==> src/rtl/pipeline_ctrl.sv <==
// Pipeline hazard/stall controller: RUN / MEMWAIT / ERROR FSM driving latch enables and flushes.
// Optional stall cycle counter enabled by defining PIPELINE_CTRL_STALL_COUNT_EN.
module pipeline_ctrl #(
    parameter int unsigned MEM_TIMEOUT = 15
) (
    input  logic       clock,
    input  logic       reset,
    input  logic [4:0] id_rs,
    input  logic [4:0] id_rt,
    input  logic [4:0] ex_rt,
    input  logic       ex_memread,
    input  logic       exmem_branch,
    input  logic       exmem_jump,
    input  logic       exmem_zero,
    input  logic       exmem_memread,
    input  logic       exmem_memwrite,
    input  logic       mem_ready,
    output logic       pc_write,
    output logic       ifid_write,
    output logic       idex_write,
    output logic       exmem_write,
    output logic       ifid_flush,
    output logic       idex_flush,
    output logic       exmem_flush,
    output logic       pc_src,
    output logic       mem_req,
    output logic       mem_error,
    output logic       busy
`ifdef PIPELINE_CTRL_STALL_COUNT_EN
    ,
    output logic [15:0] stall_count
`endif
);

    typedef enum logic [1:0] {RUN, MEMWAIT, ERROR} state_t;

    state_t     state, state_next;
    logic [7:0] wait_cnt, wait_cnt_next;
    logic       mem_error_q, mem_error_next;
    logic       access, taken, load_use, resolve;

    assign access   = exmem_memread | exmem_memwrite;
    assign taken    = (exmem_branch & exmem_zero) | exmem_jump;
    assign load_use = ex_memread & (ex_rt != 5'd0) & ((ex_rt == id_rs) | (ex_rt == id_rt));
    // Cycles in which the pipeline advances: RUN without a new stall, or the MEMWAIT completion cycle.
    assign resolve  = ((state == RUN) & ~(access & ~mem_ready)) | ((state == MEMWAIT) & mem_ready);

    always_ff @(posedge clock or posedge reset) begin
        if (reset) begin
            state       <= RUN;
            wait_cnt    <= '0;
            mem_error_q <= 1'b0;
        end else begin
            state       <= state_next;
            wait_cnt    <= wait_cnt_next;
            mem_error_q <= mem_error_next;
        end
    end

    always_comb begin
        state_next     = state;
        wait_cnt_next  = wait_cnt;
        mem_error_next = mem_error_q;
        case (state)
            RUN: begin
                wait_cnt_next = '0;
                if (access && !mem_ready) begin
                    state_next    = MEMWAIT;
                    wait_cnt_next = 8'd1;
                end
            end
            MEMWAIT: begin
                if (mem_ready) begin
                    state_next    = RUN;
                    wait_cnt_next = '0;
                end else if (wait_cnt == 8'(MEM_TIMEOUT)) begin
                    state_next     = ERROR;
                    mem_error_next = 1'b1;
                end else begin
                    wait_cnt_next = wait_cnt + 8'd1;
                end
            end
            default: begin
                state_next = ERROR;
            end
        endcase
    end

    always_comb begin
        pc_write    = 1'b0;
        ifid_write  = 1'b0;
        idex_write  = 1'b0;
        exmem_write = 1'b0;
        ifid_flush  = 1'b0;
        idex_flush  = 1'b0;
        exmem_flush = 1'b0;
        pc_src      = 1'b0;
        mem_req     = access & (state != ERROR);
        mem_error   = mem_error_q;
        busy        = (state != RUN);
        if (resolve) begin
            pc_write    = 1'b1;
            ifid_write  = 1'b1;
            idex_write  = 1'b1;
            exmem_write = 1'b1;
            if (taken) begin
                pc_src      = 1'b1;
                ifid_flush  = 1'b1;
                idex_flush  = 1'b1;
                exmem_flush = 1'b1;
            end else if (load_use) begin
                pc_write   = 1'b0;
                ifid_write = 1'b0;
                idex_flush = 1'b1;
            end
        end
    end

`ifdef PIPELINE_CTRL_STALL_COUNT_EN
    always_ff @(posedge clock or posedge reset) begin
        if (reset) begin
            stall_count <= '0;
        end else if (!pc_write && stall_count != '1) begin
            stall_count <= stall_count + 16'd1;
        end
    end
`endif

endmodule

==> config.mk <==
export PLATFORM = ihp-sg13g2
export DESIGN_NAME = pipeline_ctrl
export DESIGN_NICKNAME = d
export VERILOG_FILES = /design/src/rtl/pipeline_ctrl.sv
export SDC_FILE = /design/constraint.sdc
export NUM_CORES = 1
export LEC_CHECK = 0
export BUFFER_PORTS_ARGS = -buffer_cell sg13g2_buf_1
export CORE_AREA = 18 18 81 84
export CTS_CLUSTER_DIAMETER = 30
export DETAILED_ROUTE_END_ITERATION = 8
export DIE_AREA = 0 0 99 102
export MAX_ROUTING_LAYER = Metal4
export PLACE_DENSITY = 0.68
export SLEW_MARGIN = 10
export SYNTH_ARGS = -nofsm -noshare
export SYNTH_HDL_FRONTEND = slang
export SYNTH_SLANG_ARGS = --single-unit
export TNS_END_PERCENT = 10
==> constraint.sdc <==
create_clock -name clock -period 1.5 [get_ports clock]
set_input_delay 0.15 -clock clock [delete_from_list [all_inputs] [get_ports clock]]
set_output_delay 0.15 -clock clock [all_outputs]
set_load 0.005 [all_outputs]
# Word-level counts from Yosys, hierarchy flattened
# Index checks and enable logic that the tools add are counted.
[totals]
ff_bits = 11
latch_bits = 0
mem_bits_rw = 0
mem_bits_ro = 0
input_bits = 24
output_inout_bits = 11
word_cells = 51
mem_count = 0
[classes]
add_sub_neg = 1
n_mul = 0
div = 0
order_cmp = 0
eq_ne = 8
n_shift = 0
n_mux = 17
bitwise_logic = 13
n_reduce_logical = 9
[op_table]
columns = ["op", "n"]
rows = [
  ["2-to-1 mux 8 bit", 2],
  ["case mux 8 bit (2 select lines)", 1],
  ["== test 5 bit", 2],
  ["2-to-1 mux 1 bit", 10],
  ["adder 8 x 1 -> 8 bit (second input constant)", 1],
  ["== test 8 x 4 -> 1 bit (second input constant)", 1],
  ["bitwise AND 1 bit", 7],
  ["2-to-1 mux 2 bit", 3],
  ["nonzero test 5 bit", 1],
  ["OR 1 bit", 4],
  ["case mux 2 bit (2 select lines)", 1],
  ["AND reduction 2 bit", 2],
  ["nonzero test 2 bit", 2],
  ["!= test 3 x 2 -> 1 bit (second input constant)", 1],
  ["!= test 3 bit (second input constant)", 1],
  ["AND reduction 3 bit", 1],
  ["== test 2 x 1 -> 1 bit (second input constant)", 1],
  ["zero test 2 bit", 1],
  ["!= test 2 x 1 -> 1 bit (second input constant)", 1],
  ["!= test 2 bit (second input constant)", 1],
  ["NOT 1 bit", 2],
  ["logical AND 1 bit", 1],
  ["zero test 1 bit", 1],
]

# Logic depth before layout (Yosys ltp)
# Gate-level depths: netlist (run 1).
[depth]
ltp_word = 6
depth_mapped = 6
mapped_depth_nobuf = 5

# Worst setup path before layout (run 1)
# OpenSTA, ideal clock, no wires.
[synth_timing]
path_type = "register to register"
startpoint = "reg wait_cnt[0]"
endpoint = "reg wait_cnt[7]"
setup_ns = 0.119
arrival_ns = 0.879
required_time_ns = 1.381
setup_slack_ns = 0.502
stages_incl_launch_ff = 6
path_buffers = 0
period_less_slack_ns = 0.998
cell_sequence = "dfrbpq_1 -> nand4_1 -> nor2_2 -> nand3_1 -> a21o_1 -> a21o_1"
[synth_between]
elab_chain_cells = 4
elab_cells_between_ends = 7
classes_between = "add/sub (1); eq/ne (2); mux (3); reduce/logical (1)"
[synth_lines]
columns = ["item", "line_no", "text"]
rows = [
  ["from (decl)", "38", "logic [7:0] wait_cnt, wait_cnt_next;"],
  ["from (signal assigned)", "55", "wait_cnt <= wait_cnt_next;"],
  ["adder 8 x 1 -> 8 bit", "80", "wait_cnt_next = wait_cnt + 8'd1;"],
  ["2-to-1 mux 8 bit", "76", "end else if (wait_cnt == 8'(MEM_TIMEOUT)) begin"],
  ["2-to-1 mux 8 bit", "73", "if (mem_ready) begin"],
  ["case mux 8 bit (2 select lines)", "64", "case (state)"],
]
# Several ways; a longest one is shown, not always the timed one. The select of a mux whose other input is x is not followed.
# A chain may end at the register's enable or synchronous reset.

# Worst setup path after layout (run 1)
# Ends and elaborated chain as after synthesis.

==> results of run 1 <==
[cell usage in the layout (no fill, tap or decap), types with 3 or more instances in the layout]
| master | Yosys | final |
|---|---|---|
| sg13g2_buf_2 | 0 | 3 |
| sg13g2_inv_1 | 6 | 7 |
| sg13g2_nor2b_1 | 3 | 3 |
| sg13g2_a21o_1 | 6 | 6 |
| sg13g2_dfrbpq_1 | 11 | 11 |
| sg13g2_a21oi_1 | 11 | 11 |
| sg13g2_buf_1 | 4 | 38 |
| sg13g2_nor3_1 | 5 | 5 |
| sg13g2_nand2_1 | 6 | 6 |
| sg13g2_o21ai_1 | 10 | 10 |
| sg13g2_nor2_1 | 8 | 8 |
| sg13g2_xor2_1 | 10 | 10 |
[cell families after synthesis]
group,count (synthesis),share of synthesized area
XOR/XNOR,10,0.1090
buffers and inverters,11,0.05722
AO/OA/AOI/OAI,28,0.2084
flip-flops,11,0.4046
AND/OR/NAND/NOR,33,0.2207
[metrics by stage]
| stage | cells | power (mW) |
|---|---|---|
| floorplan | 93 | 0.4498 |
| global placement | 126 | 0.4815 |
| detailed placement | 126 | 0.4837 |
| CTS | 130 | 0.5851 |
| global route | 130 | 0.6053 |
| finish | 130 | 0.5796 |
[metal layers]
layer | vias to the layer above | global-route usage
Metal1 | 400 | -
Metal2 | 324 | 0.09356
Metal3 | 11 | 0.06800
Metal4 | 0 | 0
Metal5 | - | -
[worst max-delay path: cells and delay by family (launching register included)]
kind	cells	cell delay [ps]
compound gates	2	240
simple gates	3	590
flops	1	230
[final cells by class]
cell class                 count  area [sq um]  area share
clock buffer                   3         27.22     0.01705
clock inverter                 1         5.443    0.003409
inverter                       6         32.66     0.02045
multi-input combinational     71         716.7      0.4489
sequential                    11         538.9      0.3375
timing repair buffer          38         275.8      0.1727
[state kept, by name, indices dropped and copies added, names as in the netlist]
name,cells
mem_error,1
state,2
wait_cnt,8
[report_power, final]
group          total [mW]  internal [mW]  switching [mW]
combinational      0.0747         0.0356          0.0392
sequential          0.401          0.398         0.00276
clock               0.104         0.0420          0.0622
[final timing paths]
check | from | endpoint | cells past startpoint
min reg2reg | mem_error$_DFFE_PP0P_ | mem_error$_DFFE_PP0P_ | 1
min | mem_ready | state[0]$_DFFE_PP0P_ | 2
max in group asynchronous | reset | state[0]$_DFFE_PP0P_ | 3
max | wait_cnt[0]$_DFFE_PP0P_ | wait_cnt[7]$_DFFE_PP0P_ | 5
max reg2reg | wait_cnt[0]$_DFFE_PP0P_ | wait_cnt[7]$_DFFE_PP0P_ | 5
min in group asynchronous | reset | wait_cnt[6]$_DFFE_PP0P_ | 2
==> summary by stage, run 1 <==
Logic synthesis
In this run the cell area of the synthesized design comes to 1332 sq um. The number of nets produced by synthesis is 117. The distinct cell type count after synthesis is 20. The cell taking the most area after synthesis is sg13g2_dfrbpq_1. Ranked by total cell area, the synthesized netlist is headed by sg13g2_dfrbpq_1 40%, sg13g2_xor2_1 11%, sg13g2_a21oi_1 7.5%, sg13g2_o21ai_1 6.8%, sg13g2_a21o_1 5.7%.

The flip-flop and latch count after synthesis is 11. The most used flip-flop cell after synthesis is sg13g2_dfrbpq_1. The cell count after synthesis is 93. The average cell area after synthesis is 14.32 sq um. The share of the Yosys chip area taken by registers is 0.4046. For this run, the number of Yosys warnings is 1.

Of the post-synthesis cell area, the dominant cell type holds 0.4046. Counting instances in the post-synthesis netlist gives the leading cell types as 11 x sg13g2_a21oi_1, 11 x sg13g2_dfrbpq_1, 10 x sg13g2_o21ai_1, 10 x sg13g2_xor2_1, 8 x sg13g2_nor2_1.

Worst setup path
The critical path goes through nand4_1 > nor2_2 > nand3_1 > a21o_1 > a21o_1. Data arrives at the worst endpoint at 1220 ps. The slowest stage of the critical path is the sg13g2_nand4_1 cell. The largest stage delay on the critical path is 280 ps. For the worst setup path, the data required time is 1560 ps. The kind of critical path is register to register.

Across all register-to-register paths, the minimum setup slack is 340 ps. The worst setup path is launched from a register. STA classifies the critical path endpoint as a register.

By instance count, the cell type seen most on the critical path is sg13g2_a21o_1. The maximum fanout along the worst path is 6.

Place
The count of buffers from port buffering is 34. At the end of routability-driven placement, the weighted congestion stood at 0.5568. After detailed placement, the total cell area comes to 1564 sq um. The final HPWL from detailed placement is 2387 microns. The worst setup slack before clock tree synthesis is 356.0 ps.

Hold path
The class of the tightest hold or removal check is input pin to register.

Detailed routing
The number of nets still failing antenna checks after routing is 0. In the routed design, unresolved DRC markers number 0. The wire length on Metal2 is 1336 microns. For this block, the via count after detailed routing is 735. The overall routed net length is 2774 microns. The routed design uses 46 microns of Metal4 wire.

Signal routing reaches up to Metal4. The detailed-routed wire length on Metal3 is 1392 microns. After detailed routing, the average wire length per cell comes to 21.34 microns. The via-per-instance ratio is 5.654. The pre-antenna-repair detailed-routing pass consisted of 4 iterations. The first routing iteration left 56 violations.

GRT
The first global-routing pass estimated 4615 microns of wire. For this run, the total global-route usage over all layers was measured as 0.05500. The via count of the first global-routing pass is 770. Entering global routing, the biggest net connects 8 pins.

The initial antenna violation count is 0. The global route total overflow is 0.

Clocking
The number of gates resized after CTS is 0. The clock tree from TritonCTS is done. The maximum level of the CTS H-tree is 1. CTS placed an instance of sg13g2_buf_2 at the clock tree root.

The clock reaches the later pin of the worst-skew pair after 160 ps. The maximum clock insertion buffer count is 2. Buffers added to address setup during post-CTS repair amount to 0.

The clock-pin transition on the worst setup and hold timing paths is 70 ps. The number of hold buffers added after CTS was 0. The number of clock buffers added by TritonCTS is 3. The TritonCTS sink count is 11.

STA
The count of endpoints failing hold in the final timing report was 0. The minimum hold slack is 198.4 ps. Clock skew on the completed layout was measured at 1.882 ps.

The total negative slack is 0 ps. Static timing analysis puts the maximum clock frequency at 863.1 MHz. The max-fanout violation count is 0.

Across all setup checks in the final design, the least slack found is 341.4 ps. In the finished design, the share of the clock period the worst path needs comes to 0.7724. In this run the tightest slew margin relative to its limit is 0.8764. At the pin with the least slew margin, the transition time is 310.0 ps. The number of failing setup endpoints in the final timing report is 0. Setup repair after global routing left no endpoint under its margin. The number of max-slew violations in the final report was 0. The routed design could run at a clock period as short as 1159 ps.

Layout
In the final layout, the share of cells above drive strength 1 is 0.03846. From synthesis to final layout, the design area changed by 19.89%. At the end of the flow the core is filled with cells to 0.3982. The filler cell count in the final layout is 268. The number of antenna diodes in the final layout is 0. The total non-filler cell area in the finished layout is 1597 sq um. The final-stage net count is 155.

Run status
The flow ran to the end, and the final reports show no timing, DRC or antenna violations.

Die
The initial core utilization is 0.3321. The chip width is 99 microns. In this run the core area contains 17 standard-cell rows. The die covers 10100 sq um. After floorplanning, the core was sized to cover 4010 sq um.

The design received a total of 0 well taps at floorplan. 35 I/O pins were placed. The die span in y is 102 microns.

Pwr
The leakage power is 154.3 nW. IR analysis of the VDD net gives a maximum drop of 0.002864 V. Power spread over the standard cell area amounts to 363.0 nW/um^2.

Flow run
Across the run, the number of max-cap violations was 0.
Note: power is estimated with default switching activity, not from simulation.
==> run 2: changes to the inputs <==
PLACE_DENSITY = 0.71   (was 0.68)
clock period = 0.95 ns   (was 1.5 ns; I/O delays follow)
==> run 2 against run 1 <==
Net effect:
- critical endpoint is now idex_flush
- non-clock buffer count up 17
- via count up 8.2%
- sequential power rose by 58%
- cell area is 11% higher
- clock-buffer cell count is the same
- sequential cell count is the same
- combinational power increased by 78%
- cell count increased by 13%
==> summary by stage, run 2 (synthesis gave the netlist of run 1 again) <==
Layout
The ratio of cells with drive above 1 in the final layout is 0.1156 (+0.07718). The area taken by multi-input logic gates is 762.0 sq um (+6.3%). The final-stage net count is 172 (+11%). The number of antenna repair diodes is 0 (unchanged).

The flip-flop count of the largest register after layout is 8 (unchanged). The filler cell count in the final layout is 258 (-3.7%). The flip-flop and latch area is 542.5 sq um (+0.67%). The total non-filler cell area in the finished layout came to 1774 sq um (+11%). The final cell count without fillers was 147 (+13%). Leaving out fill and tap cells, the most frequent cells in the layout are 52 x sg13g2_buf_1, 10 x sg13g2_a21oi_1, 10 x sg13g2_o21ai_1, 10 x sg13g2_xor2_1, 9 x sg13g2_dfrbpq_1. From synthesis to final layout, the design area changed by 33.24%. wait_cnt holds more flip-flops than any other register. The library cell used most frequently in the layout, excluding fill and tap cells, is sg13g2_buf_1. The final core utilization was 0.4425 (+0.04434).

Pwr
The switching component of the power is 0.1713 mW (+65%). The sequential share of power is 0.682 (-0.009). The total power density per cell area is 523.9 nW/um^2 (+44%). The leakage power is 144.6 nW (-6.3%). The peak ir drop on the vdd network was 0.006004 V (+110%). The internal cell power is 0.7582 mW (+59%). The share of power burned in the clock network is 0.175 (-0.005).

The combinational share of power was 0.143 (+0.014). The fraction of power spent switching nets is 0.1842 (+0.004655).

STA
The headroom to the max-slew limit is 0.9147 (+0.03837). The minimum setup slack in the final design came to 11.15 ps (-330.2 ps). The number of failing setup endpoints in the final timing report is 0 (unchanged). The max-fanout violation count is 0 (unchanged).

The number of max-slew violations in the final report is 0 (unchanged). The share of the clock period used by the worst path after layout is 0.9883. The highest clock rate is 1065 MHz. The clock period minus final worst setup slack is 938.8 ps.

The count of endpoints failing hold in the final timing report is 0 (unchanged). The clock skew after layout came to 3.661 ps (+1.779 ps). The minimum hold slack is 145.7 ps (-52.69 ps). Setup repair after global routing could not meet its margin everywhere. The transition at the pin with the smallest max-transition slack is 213.8 ps (-96.21 ps).

Place
The cell total after placement is 142 (+13%). The worst setup slack before clock tree synthesis came to 1.225 ps (-354.7 ps). The count of buffers from port buffering was 34 (unchanged). The final HPWL from detailed placement is 2566 microns (+7.5%). The final RePlAce weighted congestion is 0.5715 (+2.6%). The cell area after placement is 1686 sq um (+7.8%).

Worst setup path
The data arrival at the endpoint of the critical path is 840 ps (-380 ps). The worst reg2reg path depth came to 6 (+1). The slowest stage of the critical path belongs to the cell sg13g2_dfrbpq_2. The startpoint class of the critical path is a register. Broken down by cell family, the worst path's largest delay share belongs to flip-flops.

The required time at the worst-slack endpoint is 850 ps (-710 ps). Walking the worst path, the cells encountered are nor3_2 > o21ai_1 > inv_1 > and2_1 > buf_1. The capturing point of the worst reg2reg path is wait_cnt[7]$_DFFE_PP0P_. STA classifies the critical path endpoint as a primary output. The critical path buffer and inverter count was 2 (+2). The worst setup path is of the register to primary output kind.

The maximum fanout along the worst path is 3 (-3). The startpoint identified for the worst register-to-register timing path is wait_cnt[0]$_DFFE_PP0P_. The largest stage delay on the critical path is 210 ps (-70 ps). The setup slack on the worst flop-to-flop path is 20 ps (-320 ps).

GRT
The overall track demand over capacity in global routing is 0.05673 (+0.001728). The initial antenna violation count is 0 (unchanged). The via count of the first global-routing pass is 792 (+2.9%).

The global-route wire length before repair is 4723 microns (+2.3%). The global route total overflow is 0 (unchanged). The maximum number of pins on one net before global-route repair is 8 (unchanged).

Clocking
The number of buffers created by CTS is 3 (unchanged). The clock latency on the worst-skew pair is 160 ps (about the same). The maximum level of the CTS H-tree is 1 (unchanged). TritonCTS built the clock tree. The number of buffers inserted for hold repair after clock tree synthesis is 0 (unchanged). The root buffer selected by CTS is sg13g2_buf_2. The maximum clock insertion buffer count came to 2 (unchanged).

The TritonCTS sink count is 11 (unchanged). The clock-pin transition on the worst setup and hold timing paths is 70 ps (about the same).

Detailed routing
The via-per-instance ratio is 5.408 (-4.3%). The iteration count of the initial detailed-routing pass is 4 (unchanged). The Metal4 layer wire length in the routed design is 18 microns (-61%).

The starting DRC count in detailed routing is 40 (-29%). The detailed-routed wire length on Metal3 is 1515 microns (+8.8%). The routed via count is 795 (+8.2%). The final routed wire length divided by cell count is 20.97 microns (-1.7%). The overall routed net length is 3082 microns (+11%).

The wire length on Metal2 is 1548 microns (+16%). The number of nets still failing antenna checks after routing was 0 (unchanged). The DRC violations left is 0 (unchanged).

Hold path
The startpoint of the lowest-slack hold path is mem_ready. The number of cells on the worst hold path came to 2 (unchanged). In this run the worst hold path is classified as input pin to register. The worst hold path terminates at state[0]$_DFFE_PP0P_.

Die
The die footprint is 10100 sq um (unchanged). The cell row count is 17 (unchanged). The initial core utilization is 0.3321 (unchanged). The number of tap instances was 0 (unchanged). The core region area is 4010 sq um (unchanged).

The chip width came to 99 microns (unchanged). The number of top-level pins is 35 (unchanged). The die span in y is 102 microns (unchanged).

Run status
The flow ran to the end, and the final reports show no timing, DRC or antenna violations.

Flow run
The max-capacitance violation count is 0 (unchanged).
## run 2: cell count changes in the layout (fill, tap and decap cells not counted), sizes merged
cell  before  now
buf       41   58
## run 2: final cells by class
class | count | share of cell area
Multi-Input combinational cell | 71 | 0.4294
Sequential cell | 11 | 0.3057
Timing Repair Buffer | 55 | 0.2280
Inverter | 6 | 0.01840
Clock buffer | 3 | 0.01534
Clock inverter | 1 | 0.003067
## run 2: worst max-delay path by stage
stage / from / to / slack, ps / depth (start not counted)
after global routing: wait_cnt[3]$_DFFE_PP0P_ / wait_cnt[5]$_DFFE_PP0P_ / -80 / 6
after global placement: wait_cnt[0]$_DFFE_PP0P_ / wait_cnt[7]$_DFFE_PP0P_ / 30 / 6
after detailed placement: wait_cnt[3]$_DFFE_PP0P_ / wait_cnt[7]$_DFFE_PP0P_ / 1 / 6
after floorplan: wait_cnt[0]$_DFFE_PP0P_ / wait_cnt[7]$_DFFE_PP0P_ / -30 / 5
after CTS: state[0]$_DFFE_PP0P_ / idex_flush / 7 / 5
final: state[0]$_DFFE_PP0P_ / idex_flush / 10 / 5
## run 2: metrics by stage
step	total power, mW	TNS [ps]
2_1_floorplan	0.7114	-33.38
3_3_place_gp	0.7669	0
3_5_place_dp	0.7716	0
4_1_cts	0.9280	0
5_1_grt	0.9639	-582.5
6_report	0.9296	0
## run 2: power by group through the flow
stage	Combinational, mW	Sequential, mW	Clock, mW
4_1_cts	0.128	0.634	0.166
6_report	0.133	0.634	0.163
3_3_place_gp	0.122	0.645	0
5_1_grt	0.149	0.633	0.182
3_5_place_dp	0.127	0.645	0
2_1_floorplan	0.0666	0.645	0
## run 2: timing repair
item                       4_1_cts  5_1_grt
hold endpoints to repair         0        0
setup buffers                    1        0
pin swaps                        2        4
setup endpoints to repair        5       15
resized for setup                2        7
## run 2: layer usage
| layer | track usage | part of all wire |
|---|---|---|
| Metal5 | - | 0 |
| Metal4 | 0 | 0.0058 |
| Metal2 | 0.09544 | 0.50 |
| Metal3 | 0.07098 | 0.49 |
## run 2: worst register-to-register path: stages (launching register included)
cell             delay [ps]
sg13g2_dfrbpq_2         210
sg13g2_nand4_1          110
sg13g2_buf_2            120
sg13g2_nor2_2            70
sg13g2_nand3_1          100
sg13g2_a21o_1           120
sg13g2_a21o_1           100
==> run 3: changes to the inputs <==
CORE_AREA = not set   (was 18 18 81 84)
CORE_UTILIZATION = 30   (was not set)
DIE_AREA = not set   (was 0 0 99 102)
PLACE_DENSITY = 0.64   (was 0.71)
==> run 3 against run 2 <==
Net effect:
- the run now ends with setup timing unresolved
- worst setup slack got worse by 24 ps
- global-route usage rose by 0.45 points
- routed wire length rose by 2.2%
- via count rose by 4.2%
- clock power barely moved
- combinational power barely moved
- sequential share of layout area rose by 0.10 points
- cell count rose by 0.68%
- critical path type is now register to register
==> summary by stage, run 3 (synthesis gave the netlist of run 1 again) <==
Die
The core region area came to 4257 sq um (+6.2%). The initial core utilization is 0.3129 (-0.01925). The number of tap instances was 0 (unchanged).

The die footprint is 10330 sq um (+2.3%). The chip width is 101.6 microns (+2.7%). The number of top-level pins is 35 (unchanged). The die span in y came to 101.6 microns (-0.37%).

The cell row count was 17 (unchanged).

Detailed routing
The routed via count was 828 (+4.2%). The number of nets still failing antenna checks after routing was 0 (unchanged). The overall routed net length is 3150 microns (+2.2%). The final routed wire length divided by cell count came to 21.28 microns (+1.5%). The starting DRC count in detailed routing is 58 (+45%). The DRC violations left is 0 (unchanged).

The via-per-instance ratio was 5.595 (+3.4%). The iteration count of the initial detailed-routing pass is 2 (-2).

Layout
The final-stage net count was 173 (+0.58%). The layout overhead on the synthesized area was 33.24% (unchanged). The final core utilization came to 0.4169 (-0.02565). The flip-flop count of the largest register after layout is 8 (unchanged).

More flip-flops sit in one register than any other, and that register is wait_cnt. The filler cell count in the final layout is 291 (+13%). The number of antenna repair diodes is 0 (unchanged). The top cell types in the final layout, fill and taps aside, are 52 x sg13g2_buf_1, 11 x sg13g2_a21oi_1, 10 x sg13g2_o21ai_1, 10 x sg13g2_xor2_1, 8 x sg13g2_dfrbpq_1.

The ratio of cells with drive above 1 in the final layout is 0.1149 (-0.0007814). The most frequent standard cell in the layout excluding fill and tap cells is sg13g2_buf_1.

Worst setup path
The startpoint class of the critical path is a register. The maximum fanout along the worst path is 4 (+1). The data arrival at the endpoint of the critical path is 1020 ps (+180 ps). The required time at the worst-slack endpoint is 1010 ps (+160 ps). The worst reg2reg path depth is 6 (unchanged). The start point of the critical path is wait_cnt[1]$_DFFE_PP0P_. The worst setup path is captured at a register. The capturing point of the worst reg2reg path is wait_cnt[7]$_DFFE_PP0P_.

The setup path with the least slack is of type register to register. The setup slack on the worst flop-to-flop path came to -10 ps (-30 ps). In this run the critical register-to-register path is launched from wait_cnt[1]$_DFFE_PP0P_.

STA
The headroom to the max-slew limit is 0.9281 (+0.01338). The highest clock rate is 1038 MHz (-2.5%). The count of endpoints failing hold in the final timing report came to 0 (unchanged). The transition at the pin with the smallest max-transition slack is 180.2 ps (-33.55 ps). The clock period minus final worst setup slack is 963.2 ps (+24.40 ps). The number of max-slew violations in the final report is 0 (unchanged). The clock skew after layout was 1.335 ps (-2.326 ps). The number of failing setup endpoints in the final timing report is 2 (+2). The max-fanout violation count is 0 (unchanged). Setup repair after global routing could not meet its margin everywhere.

The share of the clock period used by the worst path after layout is 1.014 (+0.02569). The minimum setup slack in the final design came to -13.25 ps (-24.40 ps).

GRT
The overall track demand over capacity in global routing was 0.06128 (+0.004547). The via count of the first global-routing pass is 864 (+9.1%). The global route total overflow came to 0 (unchanged). The global-route wire length before repair came to 5277 microns (+12%). The maximum number of pins on one net before global-route repair came to 9 (+1). The initial antenna violation count came to 0 (unchanged).

Pwr
The total power density per cell area is 523.6 nW/um^2 (about the same). The leakage power is 158.3 nW (+9.5%). The peak ir drop on the vdd network came to 0.004259 V (-29%).

Place
The final HPWL from detailed placement is 2732 microns (+6.5%). The final RePlAce weighted congestion is 0.7217 (+26%). The worst setup slack before clock tree synthesis is -18.68 ps (-19.91 ps). The count of buffers from port buffering is 34 (unchanged).

Clocking
The TritonCTS sink count came to 11 (unchanged). The clock tree from TritonCTS is done. The maximum level of the CTS H-tree came to 1 (unchanged). The number of buffers created by CTS is 3 (unchanged). The clock latency on the worst-skew pair was 160 ps (about the same). The clock-pin transition on the worst setup and hold timing paths came to 70 ps (about the same). The maximum clock insertion buffer count is 2 (unchanged). In this run the clock root is driven by a sg13g2_buf_2.

Hold path
The hold-critical path endpoint is state[0]$_DFFE_PP0P_. The path class of the tightest hold or removal check is input pin to register. The number of cells on the worst hold path came to 2 (unchanged). The startpoint of the lowest-slack hold path is mem_ready.

Run status
The flow ran to the end, but the final reports show violations. The final reports fail on setup timing.

Flow run
The max-capacitance violation count is 0 (unchanged).
run 3: final cells by class:
cell class / count / area [sq um] / area share
clock buffer: 3 / 27.22 / 0.01534
sequential: 11 / 544.3 / 0.3067
clock inverter: 1 / 5.443 / 0.003067
inverter: 6 / 32.66 / 0.01840
timing repair buffer: 56 / 413.7 / 0.2331
multi-input combinational: 71 / 751.2 / 0.4233
run 3: how the worst max path moves through the flow:
stage / end / slack (ps) / depth (start not counted)
after floorplan: wait_cnt[7]$_DFFE_PP0P_ / -30 / 5
after global placement: wait_cnt[0]$_DFFE_PP0P_ / 40 / 6
after detailed placement: wait_cnt[7]$_DFFE_PP0P_ / -20 / 6
after CTS: wait_cnt[7]$_DFFE_PP0P_ / -10 / 6
after global routing: wait_cnt[7]$_DFFE_PP0P_ / -110 / 6
final: wait_cnt[7]$_DFFE_PP0P_ / -10 / 6
run 3: what timing repair did:
action	CTS	global route
endpoints found under the setup margin	12	18
pin swaps	5	2
setup buffers	3	0
resized for setup	4	5
hold buffers	0	0
endpoints found under the hold margin	0	0
run 3: worst max-delay path, cell delays in order (launching register included):
cell	delay, ps
sg13g2_dfrbpq_2	200
sg13g2_nand4_1	120
sg13g2_buf_2	120
sg13g2_nor2_2	80
sg13g2_nand3_1	110
sg13g2_a21o_1	130
sg13g2_a21o_1	100
run 3: report_power, final:
group          switching, mW  internal, mW  total (mW)
logic                 0.0688        0.0626       0.131
clock network         0.0967        0.0663       0.163
registers            0.00322         0.631       0.634
total                  0.169         0.760       0.929
run 3: per-stage QoR:
step / power (mW) / instance area [sq um] / setup TNS [ps] / hold slack, ps / cells
floorplan: 0.7114 / 1334 / -33.38 / 156.4 / 93
global placement: 0.7677 / 1678 / 0 / 273.2 / 141
detailed placement: 0.7717 / 1678 / -25.15 / 277.5 / 141
CTS: 0.9296 / 1756 / -17.73 / 138.6 / 148
global route: 0.9666 / 1774 / -782.3 / 136.8 / 148
finish: 0.9291 / 1774 / -17.01 / 137.1 / 148
run 3: layer usage:
metal   GRT usage  vias up  wire length, microns
Metal4          0        0                    10
Metal1          -      440                     -
Metal5          -        -                     0
Metal2     0.1052      384                  1564
Metal3    0.07398        4                  1576
